### src/rtl/gcd_pkg.sv
// Shared types and constants for the subtractive GCD controller.
package gcd_pkg;

    typedef enum logic [2:0] {
        ST_IDLE   = 3'd0,
        ST_LOAD_A = 3'd1,
        ST_LOAD_B = 3'd2,
        ST_CALC   = 3'd3,
        ST_DONE   = 3'd4
    } state_t;

    // Bus source and subtractor operand selects as seen by the datapath.
    localparam logic SEL_DATA = 1'b1;
    localparam logic SEL_SUB  = 1'b0;
    localparam logic SEL_A    = 1'b0;
    localparam logic SEL_B    = 1'b1;

    localparam int DEF_ITER_W   = 8;
    localparam int DEF_MAX_ITER = 255;

endpackage

### src/rtl/gcd_iter_counter.sv
// Saturating subtraction-step counter with clear and terminal-count flag.
module gcd_iter_counter
    import gcd_pkg::*;
#(
    parameter int ITER_W   = DEF_ITER_W,
    parameter int MAX_ITER = DEF_MAX_ITER
) (
    input  logic clk,
    input  logic rst,
    input  logic clr_i,
    input  logic inc_i,
    output logic tc_o
);

    localparam logic [ITER_W-1:0] MAX_CNT = ITER_W'(MAX_ITER);

    logic [ITER_W-1:0] cnt_q, cnt_d;

    // Holding at MAX_CNT keeps a stuck computation from wrapping past the timeout.
    always_comb begin
        cnt_d = cnt_q;
        if (clr_i) begin
            cnt_d = '0;
        end else if (inc_i && (cnt_q != MAX_CNT)) begin
            cnt_d = cnt_q + 1'b1;
        end
    end

    always_ff @(posedge clk) begin
        if (rst) begin
            cnt_q <= '0;
        end else begin
            cnt_q <= cnt_d;
        end
    end

    assign tc_o = (cnt_q == MAX_CNT);

endmodule

### src/rtl/gcd_controller.sv
// Control FSM for the 8-bit subtractive GCD datapath.
// Define GCD_TIMEOUT_EN to add the step counter and the err timeout exit.
module gcd_controller
    import gcd_pkg::*;
#(
    parameter int ITER_W   = DEF_ITER_W,
    parameter int MAX_ITER = DEF_MAX_ITER
) (
    input  logic clk,
    input  logic rst,
    input  logic start,
    input  logic gt,
    input  logic lt,
    input  logic eq,
    output logic ldA,
    output logic ldB,
    output logic sel_in,
    output logic sel1,
    output logic sel2,
    output logic busy,
    output logic done,
    output logic err
);

    state_t state_q, state_d;
    logic   timeout;

`ifdef GCD_TIMEOUT_EN
    logic tc;
    logic cnt_inc;
    logic err_q;

    assign cnt_inc = (state_q == ST_CALC) && !eq && !tc && (gt || lt);

    gcd_iter_counter #(
        .ITER_W   (ITER_W),
        .MAX_ITER (MAX_ITER)
    ) u_iter_counter (
        .clk   (clk),
        .rst   (rst),
        .clr_i (state_q == ST_IDLE),
        .inc_i (cnt_inc),
        .tc_o  (tc)
    );

    assign timeout = tc;

    // Registered so err lines up with the DONE cycle that the timeout exit enters.
    always_ff @(posedge clk) begin
        if (rst) begin
            err_q <= 1'b0;
        end else begin
            err_q <= (state_q == ST_CALC) && !eq && tc;
        end
    end

    assign err = err_q;
`else
    assign timeout = 1'b0;
    assign err     = 1'b0;
`endif

    // NOTE: every output and state_d gets a default before the case so no path infers a latch.
    always_comb begin
        state_d = state_q;
        ldA     = 1'b0;
        ldB     = 1'b0;
        sel_in  = SEL_SUB;
        sel1    = SEL_A;
        sel2    = SEL_A;
        busy    = (state_q != ST_IDLE);
        done    = 1'b0;
        case (state_q)
            ST_IDLE: begin
                if (start) state_d = ST_LOAD_A;
            end
            ST_LOAD_A: begin
                sel_in  = SEL_DATA;
                ldA     = 1'b1;
                state_d = ST_LOAD_B;
            end
            ST_LOAD_B: begin
                sel_in  = SEL_DATA;
                ldB     = 1'b1;
                state_d = ST_CALC;
            end
            ST_CALC: begin
                // Priority eq > timeout > gt > lt; the timeout exit loads nothing.
                if (eq || timeout) begin
                    state_d = ST_DONE;
                end else if (gt) begin
                    sel1 = SEL_A;
                    sel2 = SEL_B;
                    ldA  = 1'b1;
                end else if (lt) begin
                    sel1 = SEL_B;
                    sel2 = SEL_A;
                    ldB  = 1'b1;
                end
            end
            ST_DONE: begin
                done    = 1'b1;
                state_d = ST_IDLE;
            end
            default: state_d = ST_IDLE;
        endcase
    end

    // NOTE: state registers use non-blocking assignment so all flops update together at the edge.
    always_ff @(posedge clk) begin
        if (rst) begin
            state_q <= ST_IDLE;
        end else begin
            state_q <= state_d;
        end
    end

endmodule

### config.mk
export PLATFORM = ihp-sg13g2
export DESIGN_NAME = gcd_controller
export DESIGN_NICKNAME = d
export VERILOG_FILES = /design/src/rtl/gcd_pkg.sv /design/src/rtl/gcd_iter_counter.sv /design/src/rtl/gcd_controller.sv
export SDC_FILE = /design/constraint.sdc
export NUM_CORES = 1
export LEC_CHECK = 0
export BUFFER_PORTS_ARGS = -buffer_cell sg13g2_buf_2
export CAP_MARGIN = 20
export CORE_AREA = 18 18 81 84
export DETAILED_ROUTE_END_ITERATION = 6
export DIE_AREA = 0 0 99 102
export GPL_TIMING_DRIVEN = 0
export PLACE_DENSITY = 0.3
export SYNTH_ARGS = -nofsm -noshare
export SYNTH_HDL_FRONTEND = slang
export SYNTH_SLANG_ARGS = --single-unit
### constraint.sdc
create_clock -name clk -period 1.1 [get_ports clk]
set_clock_uncertainty 0.2 [all_clocks]
set_input_delay 0.055 -clock clk [delete_from_list [all_inputs] [get_ports clk]]
set_output_delay 0.055 -clock clk [all_outputs]
set_load 0.02 [all_outputs]
Word level (Yosys, flattened, before mapping). Cells that the tools add are included.

Input port bits: 6. Bits in registers: 3. Output and inout port bits: 8.

Eq/ne operators: 6. Reductions and logical operators: 4. Multiplexer cells: 14.

Operators with widths (count): case mux 3 bit (4 select lines) (1); two-way mux 1 bit (9); == test 3 x 2 -> 1 bit, second input constant (2); two-way mux 3 bit (2); inequality test 2 bit, second input constant (2); case mux 1 bit (2 select lines) (2); == test 3 x 1 -> 1 bit, second input constant (1); == test 3 bit, second input constant (1); zero test 3 bit (1); nonzero test 3 bit (1); AND reduction 2 bit (1); OR reduction 2 bit (1).

Longest topological paths before layout. Gate-level depths: netlist of the first run.

Depth in word-level cells: 4. Mapped depth: 3.

Worst setup path before layout of the first run. OpenSTA, ideal clock, no wires.

Kind: register to output. From: reg state_q[2]. To: out sel1. Arrival: 0.574 ns. Path slack: 0.271 ns. Required time: 0.845 ns. Buffers on the path: 0. Stages on the path, launching flop included: 3. Path through: dfrbpq_1 -> nand2b_1 -> nor3_1.

Cells in the longest elaborated chain, start to end: 2.

RTL lines: from (decl) (RTL line gcd_controller.sv:25) `state_t state_q, state_d;`; from (signal assigned) (RTL line gcd_controller.sv:114) `state_q <= state_d;`; == test 3 x 2 -> 1 bit (RTL line gcd_controller.sv:73) `case (state_q)`; two-way mux 1 bit (RTL line gcd_controller.sv:73); to (decl) (RTL line gcd_controller.sv:18) `output logic sel1,`.

No other way between the ends.

Final worst setup path of the first run. Ends and elaborated chain as after synthesis.

==> impl_metrics.tcl, run 1 <==
set metrics [dict create \
    power_frac_seq_pct 49.9 \
    finalWorstSetupSlack_ps 98.15 \
    layout-drive-gt1-share_pct 33.33 \
    synth.area.top_cells "dfrbpq_1, nand2b_1, nor3_1" \
    rows 17 \
    finalCritPeriodShare_pct 91.08 \
    startpoint "state_q[2]$_SDFFE_PP0P_" \
    vias 235 \
    grt_max_degree 8 \
    wl_um 1046 \
    die_w_um 99 \
    antenna-diode-count 0 \
    io_pins 14 \
    post_drt_via_cell_ratio 4.608 \
    cts_root_buf "buf_2" \
    nets 58 \
    cts_tree "built" \
    comb_power_share_pct 22.6 \
    core_um2 4010 \
    syn_inst 30 \
    clock_latency_ps 140 \
    post-place-ws_ps 208.9 \
    worst-path-max-fanout 6 \
    wl_per_cell_um 20.51 \
    dp_cells 44 \
    max_slew_margin_pct 95.06 \
    outcome "complete, but fails checks" \
    fillCellCount 305 \
    final_cell_mix "buf_2, nor3_1, nand2b_1" \
    reg_top3 "state_q (3)" \
    slowest_delay_ps 220 \
    tns_ps 0 \
    grt_pass1_wl_um 1684 \
    avgSynthCellArea_um2 12.58 \
    final_common_cell "buf_2" \
    largest_reg_flops 3 \
    max_slew.worst_pin.slew_ps 123.8 \
    final-instance-count-excl-fill 51 \
    cp.required_ps 840 \
    drt_iter0_drc 7 \
    h-tree-depth 1 \
    ys_ff_latch 3 \
    critPathBufInv 1 \
    finalPower_uw 334.9 \
    cap_violations 0 \
    cts_sinks 3 \
    ys_types 15 \
    wl_metal2_um 460 \
    internal_power_uw 250.6 \
    clockBufferDepth 2 \
    holdCritPathClass "in2reg" \
    die_area_um2 10100 \
    place_congestion 0.5090 \
    crit_arrival_ps 750 \
    critPathTopFamily "simple AND/OR/NAND/NOR gates" \
    crit_path_start_kind "flop" \
    portBuffers 12 \
    leakagePower_nw 214.3 \
    antenna_found_initial 0 \
    rsz0062_at_grt "false" \
    crit_type "reg2out" \
    layout.area.seq_um2 148.8 \
    max_flop_register "state_q" \
    end_kind "primary output" \
    setup_viol 0 \
    holdWs_ps -23.35 \
    die_h_um 102 \
    fmax_mhz 998.2 \
    multi_input_area_um2 203.2 \
    metal4_length_um 0 \
    clk_pin_slew_ps 30 \
    timing.rr.start "state_q[2]$_SDFFE_PP0P_" \
    vdd_ir_drop_max_mv 1.668 \
    p_switching_uw 84.07 \
    area_growth_pct 56.25 \
    hold_viol_final 1 \
    min_from "eq" \
    crit_slowest_cell "dfrbpq_1" \
    start_util_pct 9.412 \
    grt_overflow 0 \
    drc 0 \
    ys_seq_area_share_pct 38.94 \
    place_hpwl_um 850.7 \
    drv_fanout 0 \
    ys_warn_count 1 \
    clkPwrFrac_pct 27.5 \
    ant_nets 0 \
    cts_buffers 3 \
    swShare_pct 25.10 \
    synth_area_um2 377.4 \
    gr-usage-all-layers_pct 1.669 \
    grt_pass1_vias 249 \
    drv_slew 0 \
    drtPass1Iterations 2 \
    synth_top_area_cell "dfrbpq_1" \
    crit_chain "nand2b_2 -> nor3_1 -> buf_2" \
    failed_checks "negative hold slack" \
    synth_top_area_share_pct 38.94 \
    p_per_area_nw_per_um2 567.9 \
    post-route-min-period_ps 1002 \
    wl_metal3_um 586 \
    taps 0 \
]
[layout make-up]
cell class                      instances  area share (%)
Tie cell                                4           4.923
Buffer                                  1           1.231
Sequential cell                         3           25.23
Clock buffer                            3           4.615
Timing Repair Buffer                   15           26.77
Inverter                                2           1.846
Multi-Input combinational cell         22           34.46
Clock inverter                          1          0.9231
[per-stage QoR]
stage	cell area, µm²	hold WS (ps)	util [%]
after detailed placement	500.8	-7.143	12.49
after global routing	589.7	-6.229	14.71
after CTS	566.1	-82.89	14.12
after floorplan	391.9	-86.28	-
final	589.7	-23.35	14.71
after global placement	500.8	-5.871	12.49
[routing by layer]
layer	vias to the layer above	share of wire, %	GRT usage (%)
Metal5	-	0	0
Metal4	0	0	0
Metal3	0	56	3.382
Metal2	102	44	3.244
Metal1	133	-	-
[synth_stat cells]
| cell | instances |
|---|---|
| nor2_1 | 3 |
| nor3_1 | 4 |
| nor2b_1 | 1 |
| nand2_1 | 1 |
| inv_1 | 2 |
| tiehi | 1 |
| xnor2_1 | 1 |
| dfrbpq_1 | 3 |
| or2_1 | 1 |
| o21ai_1 | 2 |
| buf_1 | 1 |
| tielo | 1 |
| and2_1 | 2 |
| nand2b_1 | 5 |
| a21oi_1 | 2 |
[power groups by stage]
stage	registers, mW	logic [mW]	clock network [mW]
after floorplan	0.164	0.0426	0
after global placement	0.168	0.0709	0
after detailed placement	0.167	0.0706	0
after CTS	0.166	0.0754	0.0966
after global routing	0.168	0.0841	0.108
final	0.167	0.0758	0.0920
[worst register-to-register path: cells and delay by family (launching register included)]
| family | cells | stage delay [ps] |
|---|---|---|
| and+or+nand+nor | 2 | 260 |
| DFF | 1 | 220 |
[cell families (layout without fill, tap and decap cells)]
| logic type | after synthesis | count (layout) | synth area share [%] |
|---|---|---|---|
| XOR/XNOR | 1 | 1 | 3.846 |
| flip-flops | 3 | 3 | 38.94 |
| buffers and inverters | 3 | 22 | 4.808 |
| AND/OR/NAND/NOR | 17 | 17 | 38.94 |
| other | 2 | 4 | 3.846 |
| AO/OA/AOI/OAI | 4 | 4 | 9.615 |
[final timing paths]
kind / endpoint / slack, ps / cells past startpoint
min: state_q[0]$_SDFFE_PP0P_ / -20 / 3
max: sel1 / 100 / 3
min reg2reg: state_q[2]$_SDFFE_PP0P_ / 150 / 2
max reg2reg: state_q[2]$_SDFFE_PP0P_ / 280 / 2
[what timing repair did]
| action | 4_1_cts | 5_1_grt |
|---|---|---|
| endpoints found under the setup margin | 0 | 2 |
| setup buffers | 0 | 0 |
| gates resized for setup | 0 | 2 |
| endpoints found under the hold margin | 3 | 1 |
| hold buffers | 2 | 1 |
(Power assumes the default switching activity.)
==> run 2, diff against run 1 <==
- CORE_AREA: 18 18 81 84 -> 20 20 83 86
- DIE_AREA: 0 0 99 102 -> 0 0 103 106
==> impl_metrics.tcl, run 2 (same netlist as run 1, synthesis figures left out) <==
set metrics [dict create \
    clock_latency_ps 130 \
    crit_slowest_cell "dfrbpq_1" \
    comb_power_share_pct 22.9 \
    finalCritPeriodShare_pct 94.62 \
    cts_buffers 3 \
    cp.required_ps 840 \
    post-place-ws_ps 204.0 \
    end_kind "primary output" \
    crit_arrival_ps 790 \
    multi_input_area_um2 197.8 \
    drv_slew 0 \
    crit_path_start_kind "flop" \
    layout.area.seq_um2 147.0 \
    failed_checks "negative hold slack" \
    cap_violations 0 \
    place_congestion 0.5063 \
    swShare_pct 24.84 \
    fmax_mhz 960.7 \
    wl_per_cell_um 20.63 \
    rsz0062_at_grt "false" \
    wl_um 1052 \
    tns_ps 0 \
    max_slew.worst_pin.slew_ps 140.1 \
    ant_nets 0 \
    finalPower_uw 331.9 \
    drc 0 \
    fin_area_um2 582.4 \
    vdd_ir_drop_max_mv 0.7797 \
    largest_reg_flops 3 \
    rows 16 \
    cts_root_buf "buf_2" \
    final_common_cell "buf_2" \
    p_per_area_nw_per_um2 569.9 \
    nets 58 \
    slowest_delay_ps 230 \
    fin_util_pct 15.43 \
    worst-path-max-fanout 5 \
    post-cts-setup-buffer-count 0 \
    drtPass1Iterations 2 \
    final_cell_mix "buf_2, nand2b_1, nor3_1" \
    die_area_um2 10920 \
    cts_sinks 3 \
    die_h_um 106 \
    outcome "complete, but fails checks" \
    max_flop_register "state_q" \
    final-instance-count-excl-fill 51 \
    finalWorstSetupSlack_ps 59.13 \
    holdCritPathClass "in2reg" \
    cts_tree "built" \
    start_util_pct 10.00 \
    grt_pass1_wl_um 1555 \
    core_um2 3774 \
    clockBufferDepth 2 \
    crit_type "reg2out" \
    crit_chain "nand2b_1 -> nor3_1 -> buf_2" \
    power_frac_seq_pct 49.9 \
    gr-usage-all-layers_pct 1.445 \
    io_pins 14 \
    taps 0 \
    internal_power_uw 249.3 \
    clk_pin_slew_ps 30 \
    fillCellCount 293 \
    setup_viol 0 \
    grt_max_degree 8 \
    placed_area_um2 500.8 \
    antenna_found_initial 0 \
    clkPwrFrac_pct 27.3 \
    max_slew_margin_pct 94.41 \
    post_drt_via_cell_ratio 4.569 \
    grt_pass1_vias 275 \
    h-tree-depth 1 \
    dp_cells 44 \
    drv_fanout 0 \
    vias 233 \
    portBuffers 12 \
    post-route-min-period_ps 1041 \
    reg_top3 "state_q (3)" \
    place_hpwl_um 865.4 \
    hold_viol_final 1 \
    drt_iter0_drc 16 \
    die_w_um 103 \
    holdWs_ps -10.67 \
    leakagePower_nw 198.7 \
    antenna-diode-count 0 \
    p_switching_uw 82.45 \
    area_growth_pct 54.33 \
    layout-drive-gt1-share_pct 29.41 \
    grt_overflow 0 \
]
[run 2: cell types whose count changed in the layout (fill, tap and decap cells not counted)]
cell / before / now
nand2b_2: 1 / 0
dfrbpq_1: 2 / 3
dfrbpq_2: 1 / 0
nand2b_1: 4 / 5
[run 2: routing by layer]
metal	wire length (µm)	track usage, %
Metal3	614	2.864
Metal5	0	0
Metal2	438	2.897
Metal4	0	0
[run 2: area by class of cell]
| cell class | instances | share of cell area [%] |
|---|---|---|
| multi-input combinational | 22 | 33.96 |
| timing repair buffer | 15 | 27.10 |
| sequential | 3 | 25.23 |
| tie | 4 | 4.984 |
| clock buffer | 3 | 4.673 |
| inverter | 2 | 1.869 |
| buffer | 1 | 1.246 |
| clock inverter | 1 | 0.9346 |
[run 2: final timing paths]
| kind | startpoint | end | slack [ps] | depth (start not counted) |
|---|---|---|---|---|
| worst max register to register | state_q[0]$_SDFFE_PP0P_ | state_q[2]$_SDFFE_PP0P_ | 270 | 2 |
| worst min register to register | state_q[1]$_SDFFE_PP0P_ | state_q[2]$_SDFFE_PP0P_ | 170 | 2 |
| worst max-delay path | state_q[0]$_SDFFE_PP0P_ | sel1 | 60 | 3 |
| worst min-delay path | eq | state_q[0]$_SDFFE_PP0P_ | -10 | 3 |
[run 2: timing repair]
item / in CTS / in global routing
resized for setup: 0 / 0
hold buffers: 2 / 1
hold endpoints to repair: 3 / 1
setup endpoints to repair: 0 / 0
[run 2: worst max-delay path, delay by kind of cell (launching register included)]
family | cells | cell delay [ps]
AND/OR/NAND/NOR | 2 | 280
flip-flops | 1 | 230
buffers and inverters | 1 | 130
[run 2: power groups by stage]
stage                     combinational (mW)  sequential [mW]  clock (mW)
after floorplan                       0.0426            0.164           0
after global placement                0.0712            0.168           0
after global routing                  0.0860            0.167      0.0988
after CTS                             0.0755            0.166      0.0938
after detailed placement              0.0708            0.167           0
final                                 0.0759            0.165      0.0905
==> run 3, diff against run 2 <==
- PLACE_DENSITY: 0.3 -> not set
==> impl_metrics.tcl, run 3 (same netlist as run 1, synthesis figures left out) <==
set metrics [dict create \
    holdCritPathClass "in2reg" \
    drc 0 \
    antenna_found_initial 0 \
    wl_metal2_um 597 \
    drv_fanout 0 \
    drt_iter0_drc 10 \
    final_common_cell "buf_2" \
    reg_top3 "state_q (3)" \
    die_area_um2 10920 \
    die_w_um 103 \
    grt_max_degree 8 \
    fmax_mhz 978.3 \
    post_cts_resized 0 \
    cts_buffers 3 \
    crit_type "reg2out" \
    largest_reg_flops 3 \
    post-route-min-period_ps 1022 \
    r2r_slack_ps 280 \
    cp.required_ps 840 \
    setup_viol 0 \
    endpoint "sel1" \
    clock_latency_ps 140 \
    vias 236 \
    rsz0062_at_grt "false" \
    io_pins 14 \
    portBuffers 12 \
    cts_root_buf "buf_2" \
    hold_viol_final 1 \
    start_util_pct 10.00 \
    leakagePower_nw 199.1 \
    clk_pin_slew_ps 30 \
    min_from "eq" \
    place_hpwl_um 859 \
    multi_input_area_um2 197.8 \
    h-tree-depth 1 \
    startpoint "state_q[0]$_SDFFE_PP0P_" \
    wl_per_cell_um 19.80 \
    metal4_length_um 5 \
    cts_sinks 3 \
    outcome "complete, but fails checks" \
    max_flop_register "state_q" \
    cap_violations 0 \
    post-cts-setup-buffer-count 0 \
    post_drt_via_cell_ratio 4.627 \
    clockBufferDepth 2 \
    drv_slew 0 \
    r2r-end "state_q[2]$_SDFFE_PP0P_" \
    nets 58 \
    layout.area.seq_um2 147.0 \
    p_per_area_nw_per_um2 572.6 \
    worst-path-max-fanout 5 \
    fillCellCount 292 \
    area_growth_pct 54.33 \
    failed_checks "negative hold slack" \
    layout-drive-gt1-share_pct 29.41 \
    wl_um 1010 \
    timing.rr.start "state_q[0]$_SDFFE_PP0P_" \
    max_slew_margin_pct 94.85 \
    crit_path_start_kind "flop" \
    grt_overflow 0 \
    wl_metal3_um 408 \
    place_congestion 0.4724 \
    drtPass1Iterations 3 \
    max_slew.worst_pin.slew_ps 129.2 \
    reg2regPathDepth 2 \
    grt_pass1_vias 263 \
    die_h_um 106 \
    final_cell_mix "buf_2, nand2b_1, nor3_1" \
    finalCritPeriodShare_pct 92.93 \
    rows 16 \
    vdd_ir_drop_max_mv 0.8592 \
    holdWs_ps -24.93 \
    core_um2 3774 \
    ant_nets 0 \
    taps 0 \
    grt_pass1_wl_um 1548 \
    gr-usage-all-layers_pct 1.455 \
    cts_tree "built" \
    crit_arrival_ps 770 \
    finalPower_uw 333.5 \
    antenna-diode-count 0 \
    end_kind "primary output" \
    tns_ps 0 \
]
run 3: cell counts in the layout (fill, tap and decap cells not counted):
Identical to the previous run, type by type.
run 3: power by group:
group	switching, mW	internal [mW]	total (mW)
clock network	0.0365	0.0559	0.0926
registers	0.00751	0.157	0.165
logic	0.0400	0.0360	0.0760
run 3: metal layers:
metal	vias to the layer above	track usage (%)	part of all wire, %
Metal1	133	-	-
Metal2	101	4.368	59
Metal5	-	0	0
Metal3	2	1.843	40
Metal4	0	0	0.50
run 3: worst min-delay path by stage:
stage | to | slack, ps | cells past startpoint
final | state_q[0]$_SDFFE_PP0P_ | -20 | 3
after global routing | state_q[0]$_SDFFE_PP0P_ | 3 | 3
after detailed placement | state_q[2]$_SDFFE_PP0P_ | -20 | 2
after global placement | state_q[2]$_SDFFE_PP0P_ | -10 | 2
after floorplan | state_q[2]$_SDFFE_PP0P_ | -90 | 1
after CTS | state_q[2]$_SDFFE_PP0P_ | -90 | 3
run 3: area by class of cell:
class	count	share of cell area, %
clock buffer	3	4.673
timing repair buffer	15	27.10
clock inverter	1	0.9346
multi-input combinational	22	33.96
inverter	2	1.869
sequential	3	25.23
buffer	1	1.246
tie	4	4.984
run 3: per-stage QoR:
stage          utilization [%]  std cells  setup slack (ps)  hold slack [ps]  area, µm²
5_1_grt                  15.43         51             18.22            2.806      582.4
6_report                 15.43         51             77.81           -24.93      582.4
4_1_cts                  15.00         50             66.33           -91.07      566.1
3_5_place_dp             13.27         44             223.9           -15.56      500.8
2_1_floorplan                -         32             270.7           -86.28      391.9
3_3_place_gp             13.27         44             249.7           -13.13      500.8
run 3: repair_timing:
action,in CTS,in global routing
setup endpoints to repair,0,0
hold buffers,2,1
endpoints found under the hold margin,3,1
run 3: critical path: stages (launching register included):
cell and delay (ps):
dfrbpq_1 230, nand2b_1 140, nor3_1 130, buf_2 130
